==> src/rtl/decode_rr_arbiter_pkg.sv <==
// Shared constants and the rotating-priority search for decode_rr_arbiter.
package decode_rr_arbiter_pkg;

   localparam int unsigned NREQ  = 16;
   localparam int unsigned IDX_W = 4;

   localparam logic [1:0] IDLE  = 2'd0;
   localparam logic [1:0] GRANT = 2'd1;
   localparam logic [1:0] GAP   = 2'd2;

   // First set bit of req scanning upward from last+1; the last index is checked last.
   function automatic logic [IDX_W-1:0] rr_pick(input logic [NREQ-1:0] req,
                                                input logic [IDX_W-1:0] last);
      logic             found;
      logic [IDX_W-1:0] idx;
      logic [IDX_W-1:0] win;
      found = 1'b0;
      win   = last;
      for (int unsigned k = 1; k <= NREQ; k++) begin
         idx = last + IDX_W'(k);
         if (!found && req[idx]) begin
            win   = idx;
            found = 1'b1;
         end
      end
      return win;
   endfunction

endpackage

==> src/rtl/decode_rr_arbiter_decode416.sv <==
// 4-to-16 one-hot decoder with enable; all outputs low when disabled.
module decode416 (
   input  logic [3:0]  x,
   input  logic        en,
   output logic [15:0] y
);

   always_comb begin
      y = '0;
      if (en) y[x] = 1'b1;
   end

endmodule

==> src/rtl/decode_rr_arbiter.sv <==
// Round-robin arbiter sharing one decode416 among 16 requesters, with a
// dead cycle between owners and an optional hold timeout.
module decode_rr_arbiter
   import decode_rr_arbiter_pkg::*;
#(
   parameter int unsigned MAX_HOLD = 8,
   parameter int unsigned CNT_W    = 4
) (
   input  logic             clk,
   input  logic             clrn,
   input  logic [NREQ-1:0]  req,
   output logic [IDX_W-1:0] x,
   output logic             en,
   output logic [NREQ-1:0]  gnt,
   output logic             busy,
   output logic             timeout
);

   logic [1:0]       r_state,   w_state;
   logic [IDX_W-1:0] r_x,       w_x;
   logic             r_en,      w_en;
   logic [IDX_W-1:0] r_last,    w_last;
   logic [CNT_W-1:0] r_hold,    w_hold;
   logic             r_timeout, w_timeout;
   logic             r_busy,    w_busy;
   logic [IDX_W-1:0] w_win;
   logic             w_hold_hit;

   assign w_win      = rr_pick(req, r_last);
   assign w_hold_hit = (MAX_HOLD != 0) && (r_hold == CNT_W'(MAX_HOLD - 1));

   // Next-state and registered-output logic.
   always_comb begin
      w_state   = r_state;
      w_x       = r_x;
      w_en      = r_en;
      w_last    = r_last;
      w_hold    = r_hold;
      w_timeout = 1'b0;
      case (r_state)
         IDLE, GAP: begin
            if (|req) begin
               w_x     = w_win;
               w_en    = 1'b1;
               w_hold  = '0;
               w_state = GRANT;
            end else begin
               w_en    = 1'b0;
               w_state = IDLE;
            end
         end
         GRANT: begin
            if (!req[r_x]) begin
               w_en    = 1'b0;
               w_last  = r_x;
               w_state = GAP;
            end else if (w_hold_hit) begin
               w_en      = 1'b0;
               w_last    = r_x;
               w_timeout = 1'b1;
               w_state   = GAP;
            end else if (r_hold != {CNT_W{1'b1}}) begin
               w_hold = r_hold + CNT_W'(1);
            end
         end
         default: begin
            w_en    = 1'b0;
            w_state = IDLE;
         end
      endcase
      w_busy = (w_state == GRANT) || (w_state == GAP);
   end

   always_ff @(posedge clk or negedge clrn) begin
      if (!clrn) begin
         r_state   <= IDLE;
         r_x       <= '0;
         r_en      <= 1'b0;
         r_last    <= IDX_W'(NREQ - 1);
         r_hold    <= '0;
         r_timeout <= 1'b0;
         r_busy    <= 1'b0;
      end else begin
         r_state   <= w_state;
         r_x       <= w_x;
         r_en      <= w_en;
         r_last    <= w_last;
         r_hold    <= w_hold;
         r_timeout <= w_timeout;
         r_busy    <= w_busy;
      end
   end

   decode416 u_dec (
      .x  (r_x),
      .en (r_en),
      .y  (gnt)
   );

   assign x       = r_x;
   assign en      = r_en;
   assign busy    = r_busy;
   assign timeout = r_timeout;

endmodule

==> config.mk <==
export PLATFORM = ihp-sg13g2
export DESIGN_NAME = decode_rr_arbiter
export DESIGN_NICKNAME = d
export VERILOG_FILES = /design/src/rtl/decode_rr_arbiter_pkg.sv /design/src/rtl/decode_rr_arbiter_decode416.sv /design/src/rtl/decode_rr_arbiter.sv
export SDC_FILE = /design/constraint.sdc
export NUM_CORES = 1
export LEC_CHECK = 0
export BUFFER_PORTS_ARGS = -buffer_cell sg13g2_buf_2
export CAP_MARGIN = 10
export CORE_MARGIN = 22
export CORE_UTILIZATION = 45
export CTS_CLUSTER_DIAMETER = 150
export DETAILED_ROUTE_END_ITERATION = 16
export PLACE_DENSITY = 0.6
export SYNTH_ARGS = -nofsm -noshare
export SYNTH_HDL_FRONTEND = slang
export SYNTH_SLANG_ARGS = --single-unit
export TNS_END_PERCENT = 1
==> constraint.sdc <==
create_clock -name clk -period 2.9 [get_ports clk]
set_input_delay 0.725 -clock clk [delete_from_list [all_inputs] [get_ports clk]]
set_output_delay 0.725 -clock clk [all_outputs]
set_load 0.03 [all_outputs]
## Word level (Yosys, flattened, before mapping)

Index checks and enable logic that the tools add are counted.
Widths: inputs -> output; s select.

| storage, ports and cells | value |
|---|---|
| bits in registers | 17 |
| bits of input ports | 18 |
| output and inout bits | 23 |

| cells by class | value |
|---|---|
| $add $sub $neg | 16 |
| magnitude comparators | 18 |
| equal/unequal tests | 12 |
| muxes and demuxes | 86 |
| reduce and logical (&&, ||, !) cells | 39 |

Operator list:

| operator | number |
|---|---|
| $mux 4 | 22 |
| $lt 4x5->1 const B | 17 |
| $bmux 1 s4 | 17 |
| $mux 1 | 40 |
| $add 4x4->4 const B | 8 |
| $add 4x3->4 const B | 4 |
| $logic_and 1x1->1 | 16 |
| $mux 16 | 1 |
| $reduce_or 16->1 | 1 |
| $logic_not 1->1 | 15 |
| $ne 2x2->1 const B | 5 |
| $add 4x1->4 const B | 2 |
| $add 4x2->4 const B | 2 |
| $pmux 4 s2 | 1 |
| $reduce_and 5->1 | 1 |
| $demux 1 s4 | 1 |
| $eq 2x1->1 const B | 2 |
| $eq 2x2->1 const B | 2 |
| $eq 4x3->1 const B | 1 |
| $ge 4x1->1 const B | 1 |
| $mux 2 | 2 |
| $ne 4x4->1 const B | 1 |
| $pmux 2 s2 | 1 |
| $reduce_and 2->1 | 2 |
| other kinds (6) | 6 |

## Logic depth before layout (Yosys ltp)

Gate-level depths: netlist of the first run.

| depth | value |
|---|---|
| depth in word-level cells | 49 |
| gate-level depth with buffers | 15 |

## Hierarchy

From an unflattened synthesis of the first run, not the netlist that was laid out.

| second synthesis, totals | value |
|---|---|
| cell total of the unflattened synthesis | 398 |
| area total of the unflattened synthesis | 5990.8 um2 |

By module, submodules not included:

| module | times used | cells an instance | area each (um2) | sequential area each (um2) |
|---|---|---|---|---|
| decode_rr_arbiter | 1 | 375 | 5776.7 | 832.8 |
| decode416 | 1 | 23 | 214.1 | 0.0 |

## Least setup slack after synthesis of the first run

No wires, ideal clock.

| timing | value |
|---|---|
| kind | input-to-reg |
| start point | input port req[14] |
| end point | register r_x[1] (netlist: x[1]) |
| library setup time | 0.120 ns |
| arrival | 2.369 ns |
| slack | 0.411 ns |
| cell stages on the path | 13 |
| path buffers | 4 |
| cells stage by stage | buf_2 > mux4_1 > mux2_2 > mux2_1 > buf_4 > or3_1 > buf_4 > or4_1 > buf_4 > or4_1 > and4_2 > or4_1 > nand3_1 |

| on the way | value |
|---|---|
| cells in the longest elaborated chain, start to end | 48 |
| elaborated cells between the ends (all ways) | 95 |
| classes of those cells | 63 x mux; 32 x reduce/logical |

RTL lines:

| element | line | source |
|---|---|---|
| start, declared | decode_rr_arbiter.sv:11 | `input logic [NREQ-1:0] req,` |
| $bmux 1 s4 | decode_rr_arbiter_pkg.sv:21 | `if (!found && req[idx]) begin` |
| $mux 1 (not written as such) | decode_rr_arbiter_pkg.sv:21 |  |
| $mux 1 | decode_rr_arbiter_pkg.sv:21 |  |
| $logic_not 1->1 | decode_rr_arbiter_pkg.sv:21 |  |
| $logic_and 1x1->1 | decode_rr_arbiter_pkg.sv:21 |  |
| $mux 1 | decode_rr_arbiter_pkg.sv:21 |  |
| $logic_not 1->1 | decode_rr_arbiter_pkg.sv:21 |  |
| $logic_and 1x1->1 | decode_rr_arbiter_pkg.sv:21 |  |
| [32 not listed] | - |  |
| $logic_and 1x1->1 | decode_rr_arbiter_pkg.sv:21 |  |
| $mux 1 | decode_rr_arbiter_pkg.sv:21 |  |
| $logic_not 1->1 | decode_rr_arbiter_pkg.sv:21 |  |
| $logic_and 1x1->1 | decode_rr_arbiter_pkg.sv:21 |  |
| $mux 1 | decode_rr_arbiter_pkg.sv:21 |  |
| $logic_not 1->1 | decode_rr_arbiter_pkg.sv:21 |  |
| $logic_and 1x1->1 | decode_rr_arbiter_pkg.sv:21 |  |
| $mux 4 | decode_rr_arbiter_pkg.sv:21 |  |
| end signal, assigned | decode_rr_arbiter.sv:85 | `r_x <= w_x;` |
| end, declared | decode_rr_arbiter.sv:20 | `logic [IDX_W-1:0] r_x, w_x;` |

Several ways; a longest one is shown, not always the timed one. The select of a mux whose other input is x is not followed.
A chain may end at the register's enable or synchronous reset.

## Worst setup path in the final report of the first run

| timing | value |
|---|---|
| start point | input port req[6] |
| end point | register r_x[1] (netlist: x[1]) |

Same word-level chain as after synthesis.

==> run metrics, run 1 <==
CTS H-tree depth=2; Metal2 Track Usage GR=between 10% and 20%; Area Overhead vs Synth=1.094%; RR Startpoint=r_last[1]; core box area=between 0.01 and 0.015 mm^2; Hold Crit Class=reg2reg; Worst-Skew Late Latency=roughly 0.18 ns; final hold vios=0; grt Metal3 use=between 10% and 20%; clk sinks=17; routed wire length=~13 mm; Post-Synthesis Cell Area=~0.0061 mm^2; die outline width=160.8 um; global-route track usage on Metal4=0%; Metal3 WL post-DR=between 5 and 6 mm; GPL Wtd Cong=roughly 0.50; worst slew pin tran=between 0.3 and 0.4 ns; Tapcells=0; Ports=41; Power Dens Cells=approximately 550 mW/mm^2; vias in the first global route=3327; routed length per instance=28.54 um; first-pass GRT wire length=between 20 and 25 mm; Synth area leaders=mux4_1 (24%), dfrbpq_1 (14%), mux2_1 (5.6%), o21ai_1 (4.9%), nor2_1 (4.5%); TritonRoute pass-1 iters=4; Final Hold Slack=between 0.2 and 0.3 ns; status=completed; gr usage total=roughly 7.0%; XOR/XNOR Fraction of Synth Area=about 3.3%; max-fanout violation count=0; mux contribution to synthesized area=between 20% and 30%; Tcrit/Tclk final=~86%; Sw Ratio=a little under half; port buffer count=40; setup TNS=0 ns; Worst-path clk slew=0.04 ns; Critical Path Start=req[6]; clock power share=under 10%; grt ovf=0; CP Data Required Time=roughly 3.0 ns; Syn Inst Count=about 420; sequential power share=between 15 and 20%; Post-CTS Setup Bufs=0; largest family of logic cells by synthesized area=multiplexers; Die Ht=160.8 um; die area=approximately 0.026 mm^2; Resize count post-CTS=0; flops & latches, synth=17; # setup viols final=0; simple-gate share of the synthesized area=25.93%; reg2reg end=x[1]; Worst IR Drop VDD=just over 0.008 V; CP Max Fanout=5; TritonCTS buffer count=5; FP Rows=30; Critical Path End=x[1]; Synth Warn #=1; # DRC=0; Worst setup SP type=input port; Fmax=402.7 MHz; Routed Antenna Nets=0; fin util=a little under half; WL Metal4=406 um; Logic pwr share=81.1%; global route hottest layer=Metal2; syn_nets=roughly 440; share of cells above drive strength 1=a little under an eighth; Max Cap Violations=0; crit path time final=about 2.5 ns; Slew headroom=approximately 90%; Initial Util=between 40% and 50%; CTS tree=done; initial drt markers=between 200 and 250; Netlist cell types=38; Via density=7.120; # diodes=0; vias=around 3300; post-synth top area cell=mux4_1; RSZ-0062 raised after global routing=no; syn avg cell area=14.65 um^2; crit path kind=in2reg; CP Capture Type=flop; clock skew=approximately 0.0044 ns; fin. max-slew vios=0; Arr. time, crit path=between 2 and 3 ns; reg2reg setup slack=around 0.47 ns; clk buf depth=2; Clock Tree Root=buf_4; cells on worst reg2reg path=10; Pint=0.001812 W; Metal2 wire length=7.061 mm; P_leak=between 400 and 500 nW; Psw=0.001617 W; post-cts hold buffer count=0; share of the synthesized area in the top cell type=a little under a quarter; register area share after synthesis=about 14%; Post-DP HPWL=roughly 11 mm; largest net degree at the start of global routing=9; layout net count=~480; antenna violations before repair=0; complex-gate fraction of the synthesized area=13.00%
## Yosys cell counts
master and number:
nor4_1 10, and4_2 1, mux2_1 19, and3_1 4, buf_2 21, or3_2 1
inv_2 1, or2_2 1, nand2b_1 14, o21ai_1 33, mux2_2 1, a21oi_1 24
xor2_1 6, nand3_1 15, nand2b_2 1, nor2b_1 8, nor3_1 12, and4_1 4
a22oi_1 13, or4_1 4, nor4_2 1, buf_8 4, or2_1 7, nand3b_1 4
nor2_1 38, dfrbpq_1 17, mux4_1 38, a21o_1 3, buf_16 4, inv_1 21
buf_1 9, and2_1 14, xnor2_1 8, or3_1 4, buf_4 17, nand4_1 2
nand2_1 28, a221oi_1 7
## layout make-up
type                            count  area [um^2]
Inverter                           22        121.6
Multi-Input combinational cell    325         4405
Clock inverter                      3        16.33
Sequential cell                    17        832.8
Fill cell                         833         7022
Timing Repair Buffer               94        756.6
Clock buffer                        5        72.58
## layer usage
metal   share of wire [%]  vias to the layer above
Metal5                  0                        -
Metal4                3.1                        0
Metal3                 44                       59
Metal2                 53                     1598
Metal1                  -                     1661
## cell usage in the layout (no fill, tap or decap), types with 6 or more instances in the layout
master,n
nand3_1,15
nand2b_1,14
xor2_1,6
mux4_1,38
buf_1,53
dfrbpq_1,17
nor3_1,12
nand2_1,28
buf_2,41
nor4_1,10
xnor2_1,8
nor2_1,38
a22oi_1,13
a21oi_1,24
nor2b_1,8
o21ai_1,33
mux2_1,19
inv_1,24
a221oi_1,7
or2_1,7
and2_1,14
## sequential cells by signal (all words and copies together) (netlist names)
register	cells
r_state	2
timeout	1
x	4
r_hold	4
busy	1
en	1
r_last	4
## worst min path at each step
stage                         start         to  slack, ns  depth (start not counted)
after floorplan           r_hold[3]  r_hold[3]       0.25                          1
after global placement    r_hold[3]  r_hold[3]       0.27                          1
after detailed placement  r_hold[3]  r_hold[3]       0.26                          1
after CTS                 r_hold[3]  r_hold[3]       0.28                          1
after global routing      r_hold[3]  r_hold[3]       0.29                          1
final                     r_hold[3]  r_hold[3]       0.27                          1
## power by group through the flow
stage	Combinational (W)	Clock, W	Sequential [W]
floorplan	0.00242	0	0.000509
finish	0.00278	0.000121	0.000529
global route	0.00301	0.000136	0.000540
global placement	0.00274	0	0.000534
detailed placement	0.00275	0	0.000532
CTS	0.00276	0.000124	0.000529
## metrics by stage
| step | area [um^2] | power [W] | worst slack (ns) | std cells |
|---|---|---|---|---|
| detailed placement | 6116 | 0.003281 | 0.2667 | 458 |
| global placement | 6116 | 0.003276 | 0.3147 | 458 |
| finish | 6205 | 0.003430 | 0.4169 | 466 |
| floorplan | 6138 | 0.002927 | 0.4108 | 419 |
| global route | 6205 | 0.003689 | 0.3384 | 466 |
| CTS | 6205 | 0.003412 | 0.4573 | 466 |
## worst max-delay path, stage by stage
cell and delay (ns):
buf_2 0.08, buf_1 0.11, mux2_1 0.13, mux4_1 0.24, mux2_1 0.19, or3_1 0.22
or4_1 0.27, or4_1 0.24, and4_2 0.11, or4_1 0.18, nand3_1 0.04
## cells by family (layout without fill, tap and decap cells)
kind of cell	after synthesis	in the layout
flops	17	17
simple gates	173	173
mux	58	58
compound gates	80	80
xor+xnor	14	14
buf+inv	77	124
Note: power is estimated with default switching activity, not from simulation.
==> run 2, diff against run 1 <==
--- a/config.mk
+++ b/config.mk
@@ -14,5 +14,6 @@
 export PLACE_DENSITY = 0.6
 export SYNTH_ARGS = -nofsm -noshare
 export SYNTH_HDL_FRONTEND = slang
+export SYNTH_HIERARCHICAL = 1
 export SYNTH_SLANG_ARGS = --single-unit
 export TNS_END_PERCENT = 1
==> run 2 against run 1 <==
Global-route usage rose by 0.18 points. Fmax fell by 0.25%. Clock-buffer cell count did not move. Die area fell by 1.7%. Synthesized cell count fell by 5.0%. First-iteration DRC count rose by 19%.
==> run metrics, run 2 <==
syn avg cell area=15.05 um^2 (+2.8%); Post-synth top cells=mux4_1 (45), nor2_1 (33), nand2_1 (30); count leader, synth=mux4_1; CP Max Fanout=7 (+2); TritonRoute pass-1 iters=4 (unchanged); clk sinks=17 (unchanged); gr usage total=7.194% (+0.18 points); Worst path top cell family by delay=simple AND/OR/NAND/NOR gates; Arr. time, crit path=2.56 ns (about the same); Ports=41 (unchanged); Die Ht=159.4 um (-0.87%); Synth Warn #=4 (+3); setup TNS=0 ns (unchanged); Resize count post-CTS=0 (unchanged); final hold vios=0 (unchanged); clk buf depth=2 (unchanged); Initial Util=45.86% (-0.54 points); # diodes=0 (unchanged); CP Capture Type=flop; CTS H-tree depth=2 (unchanged); antenna violations before repair=0 (unchanged); Via density=7.587 (+6.6%); largest family of logic cells by synthesized area=multiplexers; RSZ-0062 raised after global routing=no; Main synth FF type=dfrbpq_1; clock skew=0.003055 ns (-0.001365 ns); Hold Crit Class=reg2reg; most frequent cells in the layout=mux4_1 (45), buf_2 (44), buf_1 (35); Netlist cell types=36 (-5.3%); Post-CTS Setup Bufs=0 (unchanged); status=completed; die outline width=159.4 um (-0.87%); cell mode on critical path=buf_1; routed wire length=13.76 mm (+3.5%); grt ovf=0 (unchanged); Tcrit/Tclk final=85.84% (+0.21 points); first-pass GRT wire length=21.74 mm (+0.76%); Routed Antenna Nets=0 (unchanged); layout net count=455 (-5.8%); Final Hold Slack=0.2930 ns (+0.02001 ns); flops & latches, synth=17 (unchanged); vias=3323 (+0.15%); Slew headroom=85.50% (-2.4 points); post-synth top area cell=mux4_1; port buffer count=40 (unchanged); # DRC=0 (unchanged); critical path buffer and inverter count=2 (unchanged); share of the synthesized area in the top cell type=28.62% (+5.0 points); largest net degree at the start of global routing=9 (unchanged); register area share after synthesis=13.90% (+0.33 points); core box area=0.01306 mm^2 (-1.2%); Syn Inst Count=398 (-5.0%); GPL Wtd Cong=0.5536 (+9.9%); vias in the first global route=3226 (-3.0%); initial drt markers=240 (+19%); Synth area leaders=mux4_1 (29%), dfrbpq_1 (14%), mux2_1 (6.1%), nor2_1 (4.0%), a21oi_1 (3.8%); Design Area, Final=0.006198 mm^2 (-0.12%); post-cts hold buffer count=0 (unchanged); placed inst area=0.006109 mm^2 (-0.12%); Area Overhead vs Synth=3.452%; Worst setup SP type=flop; FP Rows=30 (unchanged); Post-DP HPWL=11.48 mm (+1.9%); TritonCTS buffer count=5 (unchanged); crit path time final=2.489 ns (+0.006224 ns); fin. max-slew vios=0 (unchanged); complex-gate fraction of the synthesized area=12.74% (-0.25 points); share of cells above drive strength 1=13.24% (+1.9 points); CP Data Required Time=2.97 ns (about the same); Max Cap Violations=0 (unchanged); crit-path max cell delay=0.29 ns (+0.02 ns); Fmax=401.7 MHz (-0.25%); Post-Synthesis Cell Area=0.005991 mm^2 (-2.4%); most common cell after layout, fill and taps aside=mux4_1; Cell Chain, Critical Path=buf_1, buf_1, mux4_1, a22oi_1, nand2_1, nor4_2, and3_1, a221oi_1, o21ai_1, xnor2_1, mux2_1; Clock Tree Root=buf_4; crit path kind=reg2reg; max-fanout violation count=0 (unchanged); Worst-path clk slew=0.04 ns (about the same); syn_nets=416 (-4.8%); XOR/XNOR Fraction of Synth Area=3.634% (+0.32 points); die area=0.02540 mm^2 (-1.7%); routed length per instance=31.42 um (+10%); simple-gate share of the synthesized area=23.20% (-2.7 points); Tapcells=0 (unchanged); CTS tree=done; mux contribution to synthesized area=35.01% (+5.5 points); worst slew pin tran=0.3636 ns (+0.06135 ns); Worst-Skew Late Latency=0.18 ns (about the same); # setup viols final=0 (unchanged); Worst path slowest cell=dfrbpq_1; fin util=47.44% (+0.53 points)
## run 2: final timing paths
| path | end | cells past startpoint | from | slack [ns] |
|---|---|---|---|---|
| min in group asynchronous | en | 1 | clrn | 0.71 |
| max reg2reg | x[1] | 11 | r_last[1] | 0.41 |
| max | x[1] | 11 | r_last[1] | 0.41 |
| min | r_hold[3] | 2 | r_hold[3] | 0.29 |
| max in group asynchronous | x[3] | 2 | clrn | 1.89 |
| min reg2reg | r_hold[3] | 2 | r_hold[3] | 0.29 |
## run 2: logic make-up after synthesis
group	after synthesis
and+or+nand+nor	151
buffers and inverters	75
AOI/OAI and AO/OA	74
muxes	66
DFF	17
xor gates and xnor gates	15
## run 2: through the flow
step                setup WS, ns  std cells
detailed placement        0.3378        430
global placement          0.3361        430
global route              0.2613        438
finish                    0.4107        438
CTS                       0.4404        438
floorplan                 0.4999        398
## run 2: layer usage
| metal | up-vias | track usage (%) | routed length, um |
|---|---|---|---|
| Metal5 | - | 0 | 2 |
| Metal2 | 1599 | 18.08 | 6804 |
| Metal4 | 2 | 0 | 688 |
| Metal1 | 1619 | - | - |
| Metal3 | 103 | 11.48 | 6266 |
## run 2: cell type report
type,instances,area [um^2]
multi-input combinational,306,4469
timing repair buffer,79,653.2
inverter,28,154.2
fill,792,6866
sequential,17,832.8
clock inverter,3,16.33
clock buffer,5,72.58
## run 2: tightest hold or removal path: cells and delay by family, from the launching register on
family / cells / cell delay [ns]
simple gates: 1 / 0.04
flops: 1 / 0.17
buf+inv: 1 / 0.05
Power of run 2 is left out: the tool's default activity adds up to more than one toggle a clock period on the data nets, which glitch-free logic cannot reach.
==> run 3, diff against run 2 <==
--- a/config.mk
+++ b/config.mk
@@ -12,6 +12,7 @@
 export CTS_CLUSTER_DIAMETER = 150
 export DETAILED_ROUTE_END_ITERATION = 16
 export PLACE_DENSITY = 0.6
+export RECOVER_POWER = 50
 export SYNTH_ARGS = -nofsm -noshare
 export SYNTH_HDL_FRONTEND = slang
 export SYNTH_HIERARCHICAL = 1
==> run 3 against run 2 <==
Hold slack lost 0.0010 ns. Via count down 0.63%. Final area fell by 0.29%. Non-clock buffer count unchanged. Largest cell class unchanged. Register-to-register slack hardly changed. Critical path type unchanged.
==> run metrics, run 3 (synthesis gave the netlist of run 2 again) <==
status=completed; Fmax=400.0 MHz (-0.43%); layout net count=455 (unchanged); clock skew=0.003040 ns (-0.00001435 ns); Post-CTS Setup Bufs=0 (unchanged); FP Rows=30 (unchanged); most frequent cells in the layout=mux4_1 (45), buf_1 (45), buf_2 (34); Cell Chain, Critical Path=buf_1, buf_1, mux4_1, a22oi_1, nand2_1, nor4_2, and3_1, a221oi_1, o21ai_1, xnor2_1, mux2_1; port buffer count=40 (unchanged); # fillers=798 (+0.76%); worst slew pin tran=0.3613 ns (-0.002364 ns); Worst path slowest cell=dfrbpq_1; Routed Antenna Nets=0 (unchanged); Post-DP HPWL=11.48 mm (unchanged); clk buf depth=2 (unchanged); Clock Tree Root=buf_4; # diodes=0 (unchanged); TritonRoute pass-1 iters=4 (unchanged); Arr. time, crit path=2.57 ns (about the same); max-fanout violation count=0 (unchanged); Worst-Skew Late Latency=0.18 ns (about the same); gr usage total=7.194% (unchanged); CP Data Required Time=2.97 ns (about the same); die outline width=159.4 um (unchanged); TritonCTS buffer count=5 (unchanged); core box area=0.01306 mm^2 (unchanged); Worst-path clk slew=0.04 ns (about the same); share of cells above drive strength 1=10.96% (-2.3 points); final hold vios=0 (unchanged); Tcrit/Tclk final=86.21% (+0.37 points); die area=0.02540 mm^2 (unchanged); # DRC=0 (unchanged); grt Metal3 use=11.48% (unchanged); global-route track usage on Metal4=0% (unchanged); Worst setup SP type=flop; initial drt markers=209 (-13%); first-pass GRT wire length=21.74 mm (unchanged); Hold Crit Class=reg2reg; routed wire length=13.77 mm (about the same); Max Cap Violations=0 (unchanged); # setup viols final=0 (unchanged); RSZ-0062 raised after global routing=no; crit-path max cell delay=0.29 ns (about the same); global route hottest layer=Metal2; Initial Util=45.86% (unchanged); reg2reg setup slack=0.40 ns (about the same); Die Ht=159.4 um (unchanged); Metal2 Track Usage GR=18.08% (unchanged); antenna violations before repair=0 (unchanged); routed length per instance=31.45 um (about the same); CTS H-tree depth=2 (unchanged); Resize count post-CTS=0 (unchanged); placed inst area=0.006109 mm^2 (unchanged); vias=3302 (-0.63%); FF/Latch Area=832.8 um^2 (unchanged); largest net degree at the start of global routing=9 (unchanged); GPL Wtd Cong=0.5536 (unchanged); vias in the first global route=3226 (unchanged); crit path time final=2.500 ns (+0.01072 ns); CP Max Fanout=7 (unchanged); cell mode on critical path=buf_1; fin. max-slew vios=0 (unchanged); Slew headroom=85.59% (+0.094 points); setup TNS=0 ns (unchanged); Ports=41 (unchanged); post-cts hold buffer count=0 (unchanged); grt ovf=0 (unchanged); CP Capture Type=flop; Via density=7.539 (-0.63%); Tapcells=0 (unchanged); Area Overhead vs Synth=3.150%; crit path kind=reg2reg; CTS tree=done; clk sinks=17 (unchanged); Design Area, Final=0.006180 mm^2 (-0.29%); footprint of the multi-input gates=0.004469 mm^2 (unchanged)
-- run 3: cell count changes in the layout (fill, tap and decap cells not counted) --
cell | previous run | this run
buf_1 | 35 | 45
buf_2 | 44 | 34
-- run 3: per-stage QoR --
stage | hold WS [ns] | std cells | utilization (%) | setup WS [ns]
finish | 0.2919 | 438 | 47.31 | 0.4000
global route | 0.3258 | 438 | 47.31 | 0.2613
CTS | 0.2941 | 438 | 47.44 | 0.4404
detailed placement | 0.2814 | 430 | 46.76 | 0.3378
global placement | 0.2759 | 430 | 46.76 | 0.3361
floorplan | 0.2546 | 398 | - | 0.4999
-- run 3: metal layers --
metal	wire (um)	share of wire (%)
Metal4	840	6.1
Metal3	6196	45
Metal5	0	0
Metal2	6736	49
-- run 3: final cells by class --
type | instances | share of cell area, %
Clock inverter | 3 | 0.2642
Multi-Input combinational cell | 306 | 72.31
Sequential cell | 17 | 13.48
Timing Repair Buffer | 79 | 10.28
Clock buffer | 5 | 1.174
Inverter | 28 | 2.496
-- run 3: final timing paths --
check                                from        end  depth (start not counted)
max in group asynchronous            clrn       x[3]                          2
worst max register to register  r_last[1]       x[1]                         11
worst min-delay path            r_hold[3]  r_hold[3]                          2
worst min register to register  r_hold[3]  r_hold[3]                          2
worst max-delay path            r_last[1]       x[1]                         11
min in group asynchronous            clrn         en                          1
-- run 3: critical path, delay by kind of cell, from the launching register on --
kind | cells | cell delay, ns
simple gates | 3 | 0.68
buf+inv | 2 | 0.53
flops | 1 | 0.29
compound gates | 3 | 0.38
mux | 2 | 0.40
xor+xnor | 1 | 0.11
Power of run 3 is left out for the same reason.
